===== src/rtl/seg7_pkg.sv =====
// ============================================================================
// Module   : seg7_pkg
// Purpose  : Shared constants, scan state type and hex-to-segment table.
// Revision : 1.0
// ============================================================================
`default_nettype none

package seg7_pkg;

   localparam logic [6:0] SEG_BLANK = 7'h7F;

   typedef enum logic [0:0] {
      BLANK = 1'b0,
      DRIVE = 1'b1
   } scan_state_t;

   // Active-low {g,f,e,d,c,b,a} patterns for a common-anode digit
   function automatic logic [6:0] hex2seg(input logic [3:0] hex);
      logic [6:0] seg;
      case (hex)
         4'h0:    seg = 7'h40;
         4'h1:    seg = 7'h79;
         4'h2:    seg = 7'h24;
         4'h3:    seg = 7'h30;
         4'h4:    seg = 7'h19;
         4'h5:    seg = 7'h12;
         4'h6:    seg = 7'h02;
         4'h7:    seg = 7'h78;
         4'h8:    seg = 7'h00;
         4'h9:    seg = 7'h10;
         4'hA:    seg = 7'h08;
         4'hB:    seg = 7'h03;
         4'hC:    seg = 7'h46;
         4'hD:    seg = 7'h21;
         4'hE:    seg = 7'h06;
         default: seg = 7'h0E;
      endcase
      return seg;
   endfunction

endpackage

`default_nettype wire


===== src/rtl/seg7_hex_decode.sv =====
// ============================================================================
// Module   : seg7_hex_decode
// Purpose  : Combinational hex nibble to active-low 7-segment pattern.
// Revision : 1.0
// ============================================================================
`default_nettype none

module seg7_hex_decode
   import seg7_pkg::*;
(
   input  logic [3:0] i_hex,
   output logic [6:0] o_seg
);

   assign o_seg = hex2seg(i_hex);

endmodule

`default_nettype wire


===== src/rtl/seg7_hist_scan.sv =====
// ============================================================================
// Module   : seg7_hist_scan
// Purpose  : History of the last N_DIGITS distinct counter values, scanned
//            onto a multiplexed common-anode 7-segment display.
// Revision : 1.0
// ============================================================================
`default_nettype none

module seg7_hist_scan
   import seg7_pkg::*;
#(
   parameter int N_DIGITS  = 4,
   parameter int SCAN_DIV  = 1000,
   parameter int BLANK_CYC = 1
)(
   input  logic                CLK,
   input  logic                XRST,
   input  logic [3:0]          Q,
   input  logic                FREEZE,
   output logic [6:0]          SEG,
   output logic                DP,
   output logic [N_DIGITS-1:0] AN,
   output logic                CHG
);

   localparam int c_cnt_max = (SCAN_DIV > BLANK_CYC) ? SCAN_DIV : BLANK_CYC;
   localparam int c_cnt_w   = (c_cnt_max > 1) ? $clog2(c_cnt_max) : 1;
   localparam int c_dig_w   = $clog2(N_DIGITS);

   localparam logic [c_cnt_w-1:0]  c_scan_last  = c_cnt_w'(SCAN_DIV - 1);
   localparam logic [c_cnt_w-1:0]  c_blank_last = c_cnt_w'(BLANK_CYC - 1);
   localparam logic [c_dig_w-1:0]  c_digit_last = c_dig_w'(N_DIGITS - 1);
   localparam logic [N_DIGITS-1:0] c_an_one     = {{(N_DIGITS-1){1'b0}}, 1'b1};

   logic [3:0]          r_q_s;
   logic                r_q_s_vld;
   logic [3:0]          r_q_last;
   logic                r_primed;
   logic [3:0]          r_hist [N_DIGITS];
   logic [N_DIGITS-1:0] r_valid;
   logic                r_chg;
   logic                w_capture;

   scan_state_t         r_state, w_state_nxt;
   logic [c_cnt_w-1:0]  r_cnt, w_cnt_nxt;
   logic [c_dig_w-1:0]  r_digit, w_digit_nxt;

   logic [3:0]          w_digit_val;
   logic [6:0]          w_seg_dec;
   logic [6:0]          r_seg, w_seg_nxt;
   logic                r_dp, w_dp_nxt;
   logic [N_DIGITS-1:0] r_an, w_an_nxt;

   // r_q_s_vld holds off capture until q_s carries a real sample of Q
   assign w_capture = r_q_s_vld & ~FREEZE & (~r_primed | (r_q_s != r_q_last));

   always_ff @(posedge CLK or negedge XRST) begin
      if (!XRST) begin
         r_q_s     <= '0;
         r_q_s_vld <= 1'b0;
         r_q_last  <= '0;
         r_primed  <= 1'b0;
         r_valid   <= '0;
         r_chg     <= 1'b0;
         for (int i = 0; i < N_DIGITS; i++) begin
            r_hist[i] <= '0;
         end
      end else begin
         r_q_s     <= Q;
         r_q_s_vld <= 1'b1;
         r_q_last  <= r_q_s;
         r_chg     <= w_capture;
         if (w_capture) begin
            r_primed  <= 1'b1;
            r_hist[0] <= r_q_s;
            for (int i = 1; i < N_DIGITS; i++) begin
               r_hist[i] <= r_hist[i-1];
            end
            r_valid <= {r_valid[N_DIGITS-2:0], 1'b1};
         end
      end
   end

   assign w_digit_val = r_hist[r_digit];

   seg7_hex_decode u_dec (
      .i_hex (w_digit_val),
      .o_seg (w_seg_dec)
   );

   always_ff @(posedge CLK or negedge XRST) begin
      if (!XRST) begin
         r_state <= BLANK;
         r_cnt   <= '0;
         r_digit <= '0;
         r_seg   <= SEG_BLANK;
         r_dp    <= 1'b1;
         r_an    <= '1;
      end else begin
         r_state <= w_state_nxt;
         r_cnt   <= w_cnt_nxt;
         r_digit <= w_digit_nxt;
         r_seg   <= w_seg_nxt;
         r_dp    <= w_dp_nxt;
         r_an    <= w_an_nxt;
      end
   end

   // Outputs register the current slot, so a history shift reaches SEG one edge later
   always_comb begin
      w_state_nxt = r_state;
      w_cnt_nxt   = r_cnt + 1'b1;
      w_digit_nxt = r_digit;
      w_an_nxt    = '1;
      w_seg_nxt   = SEG_BLANK;
      w_dp_nxt    = 1'b1;
      case (r_state)
         BLANK: begin
            if (r_cnt == c_blank_last) begin
               w_state_nxt = DRIVE;
               w_cnt_nxt   = '0;
            end
         end
         DRIVE: begin
            w_an_nxt  = ~(c_an_one << r_digit);
            w_seg_nxt = r_valid[r_digit] ? w_seg_dec : SEG_BLANK;
            w_dp_nxt  = (r_digit != '0);
            if (r_cnt == c_scan_last) begin
               w_state_nxt = BLANK;
               w_cnt_nxt   = '0;
               w_digit_nxt = (r_digit == c_digit_last) ? '0 : r_digit + 1'b1;
            end
         end
         default: begin
            w_state_nxt = BLANK;
            w_cnt_nxt   = '0;
         end
      endcase
   end

   assign SEG = r_seg;
   assign DP  = r_dp;
   assign AN  = r_an;
   assign CHG = r_chg;

endmodule

`default_nettype wire


===== config.mk =====
export PLATFORM = asap7
export DESIGN_NAME = seg7_hist_scan
export DESIGN_NICKNAME = d
export VERILOG_FILES = /design/src/rtl/seg7_pkg.sv /design/src/rtl/seg7_hex_decode.sv /design/src/rtl/seg7_hist_scan.sv
export SDC_FILE = /design/constraint.sdc
export NUM_CORES = 1
export LEC_CHECK = 0
export BUFFER_PORTS_ARGS = -buffer_cell BUFx2_ASAP7_75t_R
export CAP_MARGIN = 5
export CORE_ASPECT_RATIO = 1.75
export CORE_MARGIN = 2
export CORE_UTILIZATION = 50
export CORNER = WC
export DETAILED_ROUTE_END_ITERATION = 7
export GPL_ROUTABILITY_DRIVEN = 1
export PLACE_DENSITY = 0.69
export SETUP_SLACK_MARGIN = 30.0
export SKIP_LAST_GASP = 1
export SLEW_MARGIN = 0
export SYNTH_ARGS = -nofsm -noshare
export SYNTH_HDL_FRONTEND = slang
export SYNTH_SLANG_ARGS = --single-unit

===== constraint.sdc =====
# times in ps, capacitances in fF
create_clock -name CLK -period 390 [get_ports CLK]
set_clock_uncertainty 10 [all_clocks]
set_input_delay 0 -clock CLK [delete_from_list [all_inputs] [get_ports CLK]]
set_output_delay 0 -clock CLK [all_outputs]
set_load 2 [all_outputs]

Word-level counts from Yosys, hierarchy flattened:

Memory sizes are Yosys's and may differ from the RTL's.
Index checks and enable logic that the tools add are counted.

* add/subtract/negate cells: 2
* order comparisons: 2
* equality and inequality tests: 3
* shift operators: 1
* muxes and demuxes: 16
* bitwise gates (word level): 8
* reduce and logical (&&, ||, !) cells: 3

Operators with widths (count)
* $mux 10: 2
* $pmux 10 s2: 1
* $mux 7: 2
* $mux 4: 3
* $add 10x1->10 const B: 1
* $eq 10x10->1 const B: 1
* $logic_not 10->1: 1
* $bmux 4 s2: 1
* $mux 1: 4
* $ne 4x4->1: 1
* $not 4->4: 1
* $shl 1x2->4 const A: 1
* $ge 3x3->1 const B: 1
* $lt 2x3->1 const B: 1
* $not 1->1: 3
* $not 2->3: 1
* $add 2x1->2 const B: 1
* $and 1x1->1: 2
* $bmux 1 s2: 1
* $eq 2x2->1 const B: 1
* $mux 2: 1
* $pmux 1 s2: 1
* $reduce_and 2->1: 1
* $reduce_bool 2->1: 1
* $or 1x1->1: 1

* register bits after elaboration: 56
* memory bits (read-only): 112
* bits of input ports: 7
* output and inout port bits: 13
* word-level logic and storage cells: 52
* memories: 1

Memories
* (name not given): depth 16, bits a word 7, rd ports 1, clocked after memory_dff 0, wr ports 0, line seg7_pkg.sv:20 `case (hex)`

Longest topological paths before layout:

Gate-level depths: netlist of run 1.
An unclocked memory read counts as a cell.

* depth after elaboration: 7
* mapped depth: 8

By module:

A second synthesis of run 1 with hierarchy kept.

* cells, all modules: 261
* area total of the unflattened synthesis: 41.757 um2

Modules (own cells, without submodules)
* seg7_hist_scan: times used 1, cells each 226, area each 37.966 um2, sequential area each 20.470 um2
* seg7_hex_decode: times used 1, cells each 35, area each 3.791 um2, sequential area each 0.000 um2

Worst setup path after synthesis of run 1:

OpenSTA, ideal clock, no wires.

* path kind: register to register
* start: reg r_q_s[1]
* end: reg r_hist[5] in the netlist's numbering
* setup time: 37.8 ps
* arrival time: 391.2 ps
* required time: 342.2 ps
* setup slack: -49.0 ps
* stages on the path, launching flop included: 9
* clock period less this slack: 439.0 ps
* path through: DFFASRHQNx1 OR2x2 AO221x1 OR3x1 NAND2x2 INVx3 BUFx3 AND2x2 AOI21x1

* cells in the longest elaborated chain, start to end: 3

Ends and longest elaborated chain
* from (decl): line seg7_hist_scan.sv:35 `logic [3:0] r_q_s;`
* from (signal assigned): line seg7_hist_scan.sv:59 `r_q_s <= '0;`
* from (signal assigned): line seg7_hist_scan.sv:69 `r_q_s <= Q;`
* $ne 4x4->1: line seg7_hist_scan.sv:55 `assign w_capture = r_q_s_vld & ~FREEZE & (~r_primed | (r_q_s != r_q_last));`
* $or 1x1->1: line seg7_hist_scan.sv:55
* $and 1x1->1: line seg7_hist_scan.sv:55
* to (signal, indexed assignment): line seg7_hist_scan.sv:77 `r_hist[i] <= r_hist[i-1];`
* to (decl): line seg7_hist_scan.sv:39 `logic [3:0] r_hist [N_DIGITS];`

Every way passes these cells.
A chain may end at the register's enable or synchronous reset.

Worst setup path after layout of run 1:

* start: reg r_q_s[1]
* end: reg r_valid[3]

* cells in the longest elaborated chain, start to end: 3

Ends and longest elaborated chain
* $ne 4x4->1: line seg7_hist_scan.sv:55
* $or 1x1->1: line seg7_hist_scan.sv:55
* $and 1x1->1: line seg7_hist_scan.sv:55
* to (signal assigned): line seg7_hist_scan.sv:79 `r_valid <= {r_valid[N_DIGITS-2:0], 1'b1};`
* to (decl): line seg7_hist_scan.sv:40 `logic [N_DIGITS-1:0] r_valid;`

Every way passes these cells.

==> results of run 1 <==
routing by layer:
layer | global-route usage, % | wire length (um) | share of wire, %
M2 | 8.93 | 217 | 30
M3 | 13.6 | 431 | 60
M4 | 1.50 | 41 | 5.7
M5 | 2.19 | 26 | 3.6
M6 | 0 | 0 | 0
M7 | 0 | 0 | 0
synthesized netlist by cell type (all sizes together):
master / number
AOI211: 8
XOR2: 4
OR2: 5
AO22: 1
AND2: 29
AOI21: 16
AO222: 1
NOR2: 3
DFFASRHQN: 54
TIEHI: 1
AND4: 5
BUF: 9
XNOR2: 2
OA211: 8
INV: 27
AND5: 1
OA222: 1
OAI22: 1
AOI22: 1
OR3: 12
MAJ: 1
NAND2: 16
AND3: 5
AO211: 8
AO21: 4
AO221: 4
OAI21: 5
OA21: 4
OR4: 3
layout make-up:
type,count,area [um2],area share [%]
tie cells,55,2.41,4.44
multi-input cells,148,17.9,33.0
clock buffers,7,0.656,1.21
well taps,86,2.51,4.63
inverters,27,1.34,2.48
repair buffers,109,8.76,16.2
repair inverters,2,0.131,0.242
flip-flops and latches,54,20.5,37.8
power by group through the flow:
stage          Clock (mW)  Combinational, mW  Sequential (mW)
6_report           0.0581             0.0786            0.127
5_1_grt            0.0636             0.0831            0.128
4_1_cts            0.0597             0.0787            0.127
3_5_place_dp            0             0.0719            0.130
3_3_place_gp            0             0.0713            0.130
2_1_floorplan           0             0.0466            0.132
critical path: cells and delay by family (launching register included):
family                 cells  cell delay, ps
AND/OR/NAND/NOR            4             148
flip-flops                 1             104
AO/OA/AOI/OAI              2              80
buffers and inverters      2              49
worst max-delay path by stage:
stage,startpoint,to,depth (start not counted)
2_1_floorplan,r_q_s[1],r_hist[13],8
3_3_place_gp,r_digit[1],SEG[3],6
3_5_place_dp,r_digit[0],SEG[3],7
4_1_cts,r_digit[0],SEG[3],7
5_1_grt,r_digit[0],SEG[3],7
6_report,r_q_s[1],r_valid[3],8
per-stage QoR:
| stage | total power [mW] | worst slack (ps) | hold WS, ps | utilization (%) | instances |
|---|---|---|---|---|---|
| finish | 0.264 | -28.2 | 1.10 | 70.2 | 488 |
| global placement | 0.201 | -29.8 | -3.24 | 64.1 | 440 |
| CTS | 0.266 | -26.6 | 0.319 | 69.5 | 483 |
| floorplan | 0.179 | -42.2 | -52.8 | - | 293 |
| global route | 0.275 | -40.6 | 1.55 | 70.2 | 488 |
| detailed placement | 0.202 | -30.3 | -3.06 | 64.1 | 440 |
registers in the layout, summed over array words and instances (netlist names):
name,count
AN,4
r_cnt,10
SEG,7
r_state,1
r_hist,16
r_q_last,4
r_digit,2
r_q_s,4
r_valid,4
r_q_s_vld,1
CHG,1
repair_timing:
| action | CTS | global route |
|---|---|---|
| endpoints found under the setup margin | 35 | 35 |
| endpoints found under the hold margin | 47 | 0 |
| setup buffers | 11 | 5 |
| gates cloned | 2 | 0 |
| hold buffers | 24 | 0 |
| pin swaps | 13 | 10 |
cell families after synthesis:
group / synth area share [%]
DFF: 51.5
and+or+nand+nor: 17.9
buffers and inverters: 5.76
AOI/OAI and AO/OA: 22.0
other: 0.110
adders and majority gates: 0.330
xor gates and xnor gates: 2.42
==> metrics.csv, run 1 <==
metric;value;unit
cts.path.max_buffers;2;
io_buffers;19;
routabilityCongestion;0.616;
gr-usage-all-layers;5.48;%
cts.sinks;54;
nets;409;
fill_cells;425;
cpPeakStageDelay;104;ps
power.leakage;599;nW
crit_required;437;ps
clkTransAtPathRegs;40;ps
cp_data_arrival_time;465;ps
cts_buffers;5;
max_slew_margin;65.1;%
fin_crit_sh;107;%
first_pass_iters;5;
dp_hpwl;532;um
wl_per_cell;1.47;um
synth_top_area_share;51.5;%
totalWireLength;717;um
layout-drive-gt1-share;47.0;%
vdd_drop_max;0.00218;V
violations;setup timing;
syn_avg_cell_area;0.166;um2
hold_path_class;input pin to asynchronous set/reset pin;
crit_path_start_kind;flip-flop;
final_cell_mix;BUFx2 (89), TIEHIx1 (55), DFFASRHQNx1 (54);
cts_max_level;2;
setup_tns;-420;ps
worstSetupEndpointType;flip-flop;
synthToLayoutAreaGrowth;36.1;%
r2r_cells;8;
clkLatencyLatePin;84;ps
synth_top_cell_by_area;DFFASRHQNx1;
drt-initial-drc-count;37;
fmax;2.39;GHz
ant_nets;0;
num_io_pins;20;
worstPathCellList;OR2x2 -> AO221x1 -> OR3x1 -> NAND2x2 -> BUFx6f -> INVx6 -> NAND2x1 -> OA21x2;
status;finished with violations;
ys_seq_elements;54;
synth-seq-area-share;51.5;%
regToRegStartpoint;r_q_s[1];
worst_pin_slew;112;ps
internal_power;182;uW
final_common_cell;BUFx2;
rr_endpoint;r_valid[3];
worst-path-max-fanout;6;
crit_slowest_cell;DFFASRHQNx1;
grt_pass1_wl;1190;um
hold_viol;0;
rows;43;
cts_tree;done;
placed_area;49.5;um2
synthTopCellsByArea;DFFASRHQNx1 (51%), AND2x2 (6.4%), AO211x2 (4.7%), AOI21x1 (4.7%), AOI211x1 (3.5%);
num_vias;2708;
dieArea;170;um2
yosys_warnings;1;
worst_slack;-28.2;ps
drcViolationCount;0;
chipHeight;15.8;um
powerDensity;4870;mW/mm2
cts-root-buf;BUFx4;
path_class;flip-flop to flip-flop;
start_util;51.6;%
switchingPower;80.9;uW
antenna_cells;0;
die-width;10.7;um
postSynthCellCount;239;
grt_pass1_vias;2664;
fin_crit;418;ps
rsz0062_at_grt;yes;
syn-cell-area;39.8;um2
comb_power_share;29.8;%
p_sw_share;30.7;%
ys_types;36;
grt.overflow.total;0;
fp.coreArea;77.1;um2
finalInstanceArea;54.2;um2
drv_slew;0;
sequentialPowerShare;48.2;%
maxCapViolCount;0;
grt_max_degree;42;
r2r_slack;-28;ps
pwr-share-clk;22.0;%
setup_viol;26;
routed_via_density;5.55;
(Power assumes the default switching activity.)
==> inputs of run 2 (changes only) <==
Settings changed: GPL_TIMING_DRIVEN from default to 0.
==> metrics.csv, run 2 (synthesis results as in run 1) <==
metric;value;unit;change
status;finished with violations;;
violations;setup timing;;
regToRegStartpoint;r_digit[0];;
dieArea;170;um2;unchanged
start_util;51.6;%;unchanged
fin_total_pwr;264;uW;+0.14%
cts_max_level;2;;unchanged
routabilityCongestion;0.602;;-2.3%
hold_path_class;input pin to flip-flop;;
nets;384;;-6.1%
rsz0062_at_grt;yes;;
path_class;flip-flop to flip-flop;;
r2r_cells;7;;-1
worst-path-max-fanout;10;;+4
worst_slack;-43.0;ps;-14.8 ps
cts_buffers;5;;unchanged
stdcell_count;464;;-4.9%
max_slew_margin;66.2;%;+1.1 points
grt_max_degree;29;;-31%
num_io_pins;20;;unchanged
rr_endpoint;SEG[3];;
grt_pass1_vias;2645;;-0.71%
die-width;10.7;um;unchanged
io_buffers;19;;unchanged
dp_hpwl;544;um;+2.2%
worstSetupEndpointType;flip-flop;;
r2r_slack;-43;ps;-15 ps
cp_data_arrival_time;511;ps;+45 ps
crit_path_start_kind;flip-flop;;
totalWireLength;762;um;+6.3%
chipHeight;15.8;um;unchanged
num_vias;2657;;-1.9%
setup_tns;-808;ps;-388 ps
routed_via_density;5.73;;+3.2%
fin_crit_sh;111;%;+3.8 points
seqCellArea;20.5;um2;unchanged
rows;43;;unchanged
fmax;2.31;GHz;-3.4%
final_common_cell;BUFx2;;
holdPathEnd;r_valid[0];;
cts.path.max_buffers;2;;unchanged
powerDensity;4930;mW/mm2;+1.2%
vdd_drop_max;0.00282;V;+30%
first_pass_iters;4;;-1
fin_crit;433;ps;+14.8 ps
wl_per_cell;1.64;um;+12%
hp-start;FREEZE;;
maxCapViolCount;0;;unchanged
drt-initial-drc-count;93;;+150%
largest_register;r_hist;;
grt.overflow.total;0;;unchanged
final_cell_mix;BUFx2 (64), TIEHIx1 (55), DFFASRHQNx1 (54);;
clkTransAtPathRegs;46;ps;+7 ps
multi_input_area;18.1;um2;+1.5%
fp.coreArea;77.1;um2;unchanged
gr-usage-all-layers;5.91;%;+0.43 points
drcViolationCount;0;;unchanged
largest_register_ffs;16;;unchanged
crit_required;468;ps;+31 ps
cts-root-buf;BUFx4;;
power.leakage;600;nW;+0.19%
cts_tree;done;;
hold_viol;0;;unchanged
worst_pin_slew;108;ps;-3.41 ps
antenna_cells;0;;unchanged
layout-drive-gt1-share;43.7;%;-3.4 points
hold_path_depth;6;;
dp.cells;400;;-9.1%
cts.sinks;54;;unchanged
ant_nets;0;;unchanged
fill_cells;391;;-8.0%
clkLatencyLatePin;87;ps;+3 ps
setup_viol;28;;+7.7%
grt_pass1_wl;1270;um;+6.6%
place_ws;-70.3;ps;-40.0 ps
drv_slew;0;;unchanged
synthToLayoutAreaGrowth;34.7;%;
## run 2: final cells by class
| cell class | count | area share (%) |
|---|---|---|
| Sequential cell | 54 | 38.2 |
| Clock inverter | 2 | 0.299 |
| Clock buffer | 6 | 1.09 |
| Multi-Input combinational cell | 148 | 33.9 |
| Tie cell | 55 | 4.49 |
| Buffer | 9 | 2.56 |
| Tap cell | 86 | 4.68 |
| Inverter | 27 | 2.42 |
| Timing Repair Buffer | 77 | 12.4 |
## run 2: what timing repair did
item	in CTS	in global routing
endpoints found under the setup margin	35	35
gates cloned	2	0
hold buffers	29	0
pin swaps	10	6
resized for setup	30	4
setup buffers	24	1
endpoints found under the hold margin	60	0
## run 2: per-stage QoR
step                instance area (um2)  utilization [%]  hold slack, ps
floorplan                          42.8                -           -52.8
global placement                   46.7             60.5           -3.17
detailed placement                 47.3             61.3           -3.06
CTS                                53.3             69.1            2.63
global route                       53.6             69.5            6.10
finish                             53.6             69.5            5.27
## run 2: worst max-delay path: stages, from the launching register on
cell and delay, ps:
DFFASRHQNx1 98, BUFx6f 41, BUFx12f 33, NAND2x2 12, OA211x2 71, OA211x2 66, AO22x1 43, OR4x1 56
## run 2: per-layer routing
metal | GRT usage, % | routed length, um | vias up | share of wire (%)
M5 | 1.95 | 23 | 0 | 3.0
M1 | - | - | 1040 | -
M2 | 10.1 | 222 | 1497 | 29
M7 | 0 | 0 | - | 0
M6 | 0 | 0 | 0 | 0
M4 | 1.26 | 38 | 19 | 5.0
M3 | 14.9 | 479 | 101 | 63
## run 2: how the worst max path moves through the flow
| stage | from | endpoint | slack, ps | cells after the start |
|---|---|---|---|---|
| 2_1_floorplan | r_q_s[1] | r_hist[13] | -42 | 8 |
| 3_3_place_gp | r_q_s[1] | r_hist[5] | -69 | 8 |
| 3_5_place_dp | r_q_s[1] | r_hist[5] | -70 | 8 |
| 4_1_cts | r_digit[0] | SEG[3] | -42 | 7 |
| 5_1_grt | r_q_s[1] | r_valid[2] | -53 | 8 |
| 6_report | r_digit[0] | SEG[3] | -43 | 7 |
## run 2: where the power goes
group          total, mW  leakage, nW  switching, mW  internal (mW)
Combinational     0.0700          452         0.0330         0.0366
Clock             0.0632         11.7         0.0410         0.0221
Sequential         0.131          136         0.0114          0.119
Total              0.264          600         0.0854          0.178
==> inputs of run 3 (changes only) <==
Settings changed: CORE_ASPECT_RATIO 1.75 to default.
==> metrics.csv, run 3 (synthesis results as in run 1) <==
metric;value;unit;change
status;finished with violations;;
violations;setup timing;;
drt-initial-drc-count;39;;-58%
cts_tree;done;;
worst-path-max-fanout;10;;unchanged
pwr-share-clk;22.8;%;-1.1 points
route.m4.wl;52;um;+37%
worst_pin_slew;192;ps;+84.2 ps
path_class;flip-flop to flip-flop;;
num_vias;2733;;+2.9%
final_cell_mix;BUFx2 (70), TIEHIx1 (55), DFFASRHQNx1 (54);;
crit_path_start_kind;flip-flop;;
internal_power;170;uW;-4.8%
clkTransAtPathRegs;81;ps;+35 ps
routabilityCongestion;0.572;;-5.1%
synthToLayoutAreaGrowth;33.3;%;
switchingPower;86.0;uW;+0.73%
worst_slack;-34.9;ps;+8.10 ps
crit_slowest_cell;DFFASRHQNx1;;
drcViolationCount;0;;unchanged
comb_power_share;26.2;%;-0.3 points
ant_nets;0;;unchanged
fp.coreArea;76.5;um2;-0.78%
grt_pass1_wl;1150;um;-9.4%
fmax;2.35;GHz;+1.9%
die-width;12.9;um;+20%
powerDensity;4830;mW/mm2;-2.0%
cts_max_level;2;;unchanged
worstPathCellList;OR2x2 -> AO221x1 -> OR3x1 -> NAND2x2 -> INVx3 -> BUFx6f -> AND2x2 -> AOI21x1;;
cts_buffers;5;;unchanged
first_pass_iters;3;;-1
grt_max_degree;32;;+10%
clkLatencyLatePin;91;ps;+4 ps
largest_register_ffs;16;;unchanged
fin_crit_sh;109;%;-2.1 points
routed_via_density;6.09;;+6.3%
hold_viol;0;;unchanged
max_slew_margin;39.9;%;-26 points
chipHeight;12.9;um;-18%
dp_hpwl;472;um;-13%
vdd_drop_max;0.00183;V;-35%
p_sw_share;33.6;%;+1.3 points
cpPeakStageDelay;112;ps;+15 ps
place_ws;-66.2;ps;+4.12 ps
drv_slew;0;;unchanged
drt-m2-wl;261;um;+18%
cts-root-buf;BUFx2;;
io_buffers;19;;unchanged
dieArea;167;um2;-1.7%
largest_register;r_hist;;
cts.path.max_buffers;2;;unchanged
antenna_cells;0;;unchanged
nets;391;;+1.8%
fin_total_pwr;256;uW;-3.0%
layout-drive-gt1-share;45.5;%;+1.8 points
worstSetupEndpointType;flip-flop;;
crit_required;441;ps;-27 ps
gr-usage-all-layers;5.17;%;-0.74 points
wl_per_cell;1.53;um;-6.6%
hold_path_class;input pin to asynchronous set/reset pin;;
path_buf_inv;2;;unchanged
num_io_pins;20;;unchanged
maxCapViolCount;0;;unchanged
routed-wl-m3;365;um;-24%
crit_family;simple AND/OR/NAND/NOR gates;;
cts.sinks;54;;unchanged
sequentialPowerShare;51.0;%;+1.4 points
cp_data_arrival_time;476;ps;-35 ps
rows;32;;-26%
power.leakage;601;nW;+0.16%
rsz0062_at_grt;yes;;
fin_crit;425;ps;-8.10 ps
setup_viol;28;;unchanged
start_util;52.0;%;+0.40 points
grt_pass1_vias;2509;;-5.1%
final_common_cell;BUFx2;;
grt.overflow.total;0;;unchanged
fill_cells;407;;+4.1%
totalWireLength;689;um;-9.6%
run 3: path summary, 6_finish.rpt:
path,end,start,cells after the start,slack (ps)
max reg2reg,r_hist[2],r_q_s[1],8,-35
min reg2reg,r_q_last[2],r_q_s[2],1,79
min,r_valid[3],XRST,5,2
min in group CLK,r_valid[0],FREEZE,7,13
max in group asynchronous,r_hist[2],XRST,6,230
max,r_hist[2],r_q_s[1],8,-35
run 3: tightest hold or removal path: stages:
cell and delay (ps):
BUFx2 19, BUFx2 22, BUFx2 23, BUFx3 21, BUFx2 83
run 3: stage by stage:
step / instance area [um2] / std cells / TNS [ps] / hold WS (ps) / util, %
finish: 53.0 / 449 / -623 / 1.51 / 69.3
global route: 53.0 / 449 / -911 / 4.14 / 69.3
CTS: 52.2 / 444 / -545 / 3.76 / 68.2
detailed placement: 46.4 / 377 / -1248 / -3.08 / 60.6
global placement: 46.0 / 376 / -1214 / -3.20 / 60.2
floorplan: 42.8 / 293 / -726 / -52.8 / -
run 3: routing by layer:
metal | vias to the layer above | part of all wire, % | global-route usage, %
M5 | 0 | 1.3 | 1.20
M4 | 14 | 7.5 | 1.67
M1 | 1054 | - | -
M2 | 1556 | 38 | 11.1
M3 | 109 | 53 | 11.0
M6 | 0 | 0 | 0
M7 | - | 0 | 0
run 3: cell type report:
type | instances | area (um2) | share of cell area [%]
tie cells | 55 | 2.41 | 4.54
clock inverters | 3 | 0.306 | 0.578
flip-flops and latches | 54 | 20.5 | 38.6
clock buffers | 5 | 0.365 | 0.688
multi-input cells | 148 | 18.0 | 33.9
repair buffers | 84 | 7.01 | 13.2
well taps | 64 | 1.87 | 3.52
plain buffers | 9 | 1.28 | 2.42
inverters | 27 | 1.34 | 2.53
run 3: what timing repair did:
action	4_1_cts	5_1_grt
hold endpoints to repair	62	0
endpoints found under the setup margin	35	34
pin swaps	22	13
gates resized for setup	24	7
setup buffers	30	5
hold buffers	29	0
run 3: power by group through the flow:
| stage | sequential (mW) | combinational, mW | clock (mW) |
|---|---|---|---|
| floorplan | 0.132 | 0.0466 | 0 |
| global placement | 0.134 | 0.0578 | 0 |
| detailed placement | 0.134 | 0.0592 | 0 |
| CTS | 0.131 | 0.0668 | 0.0596 |
| global route | 0.132 | 0.0708 | 0.0631 |
| finish | 0.131 | 0.0671 | 0.0585 |
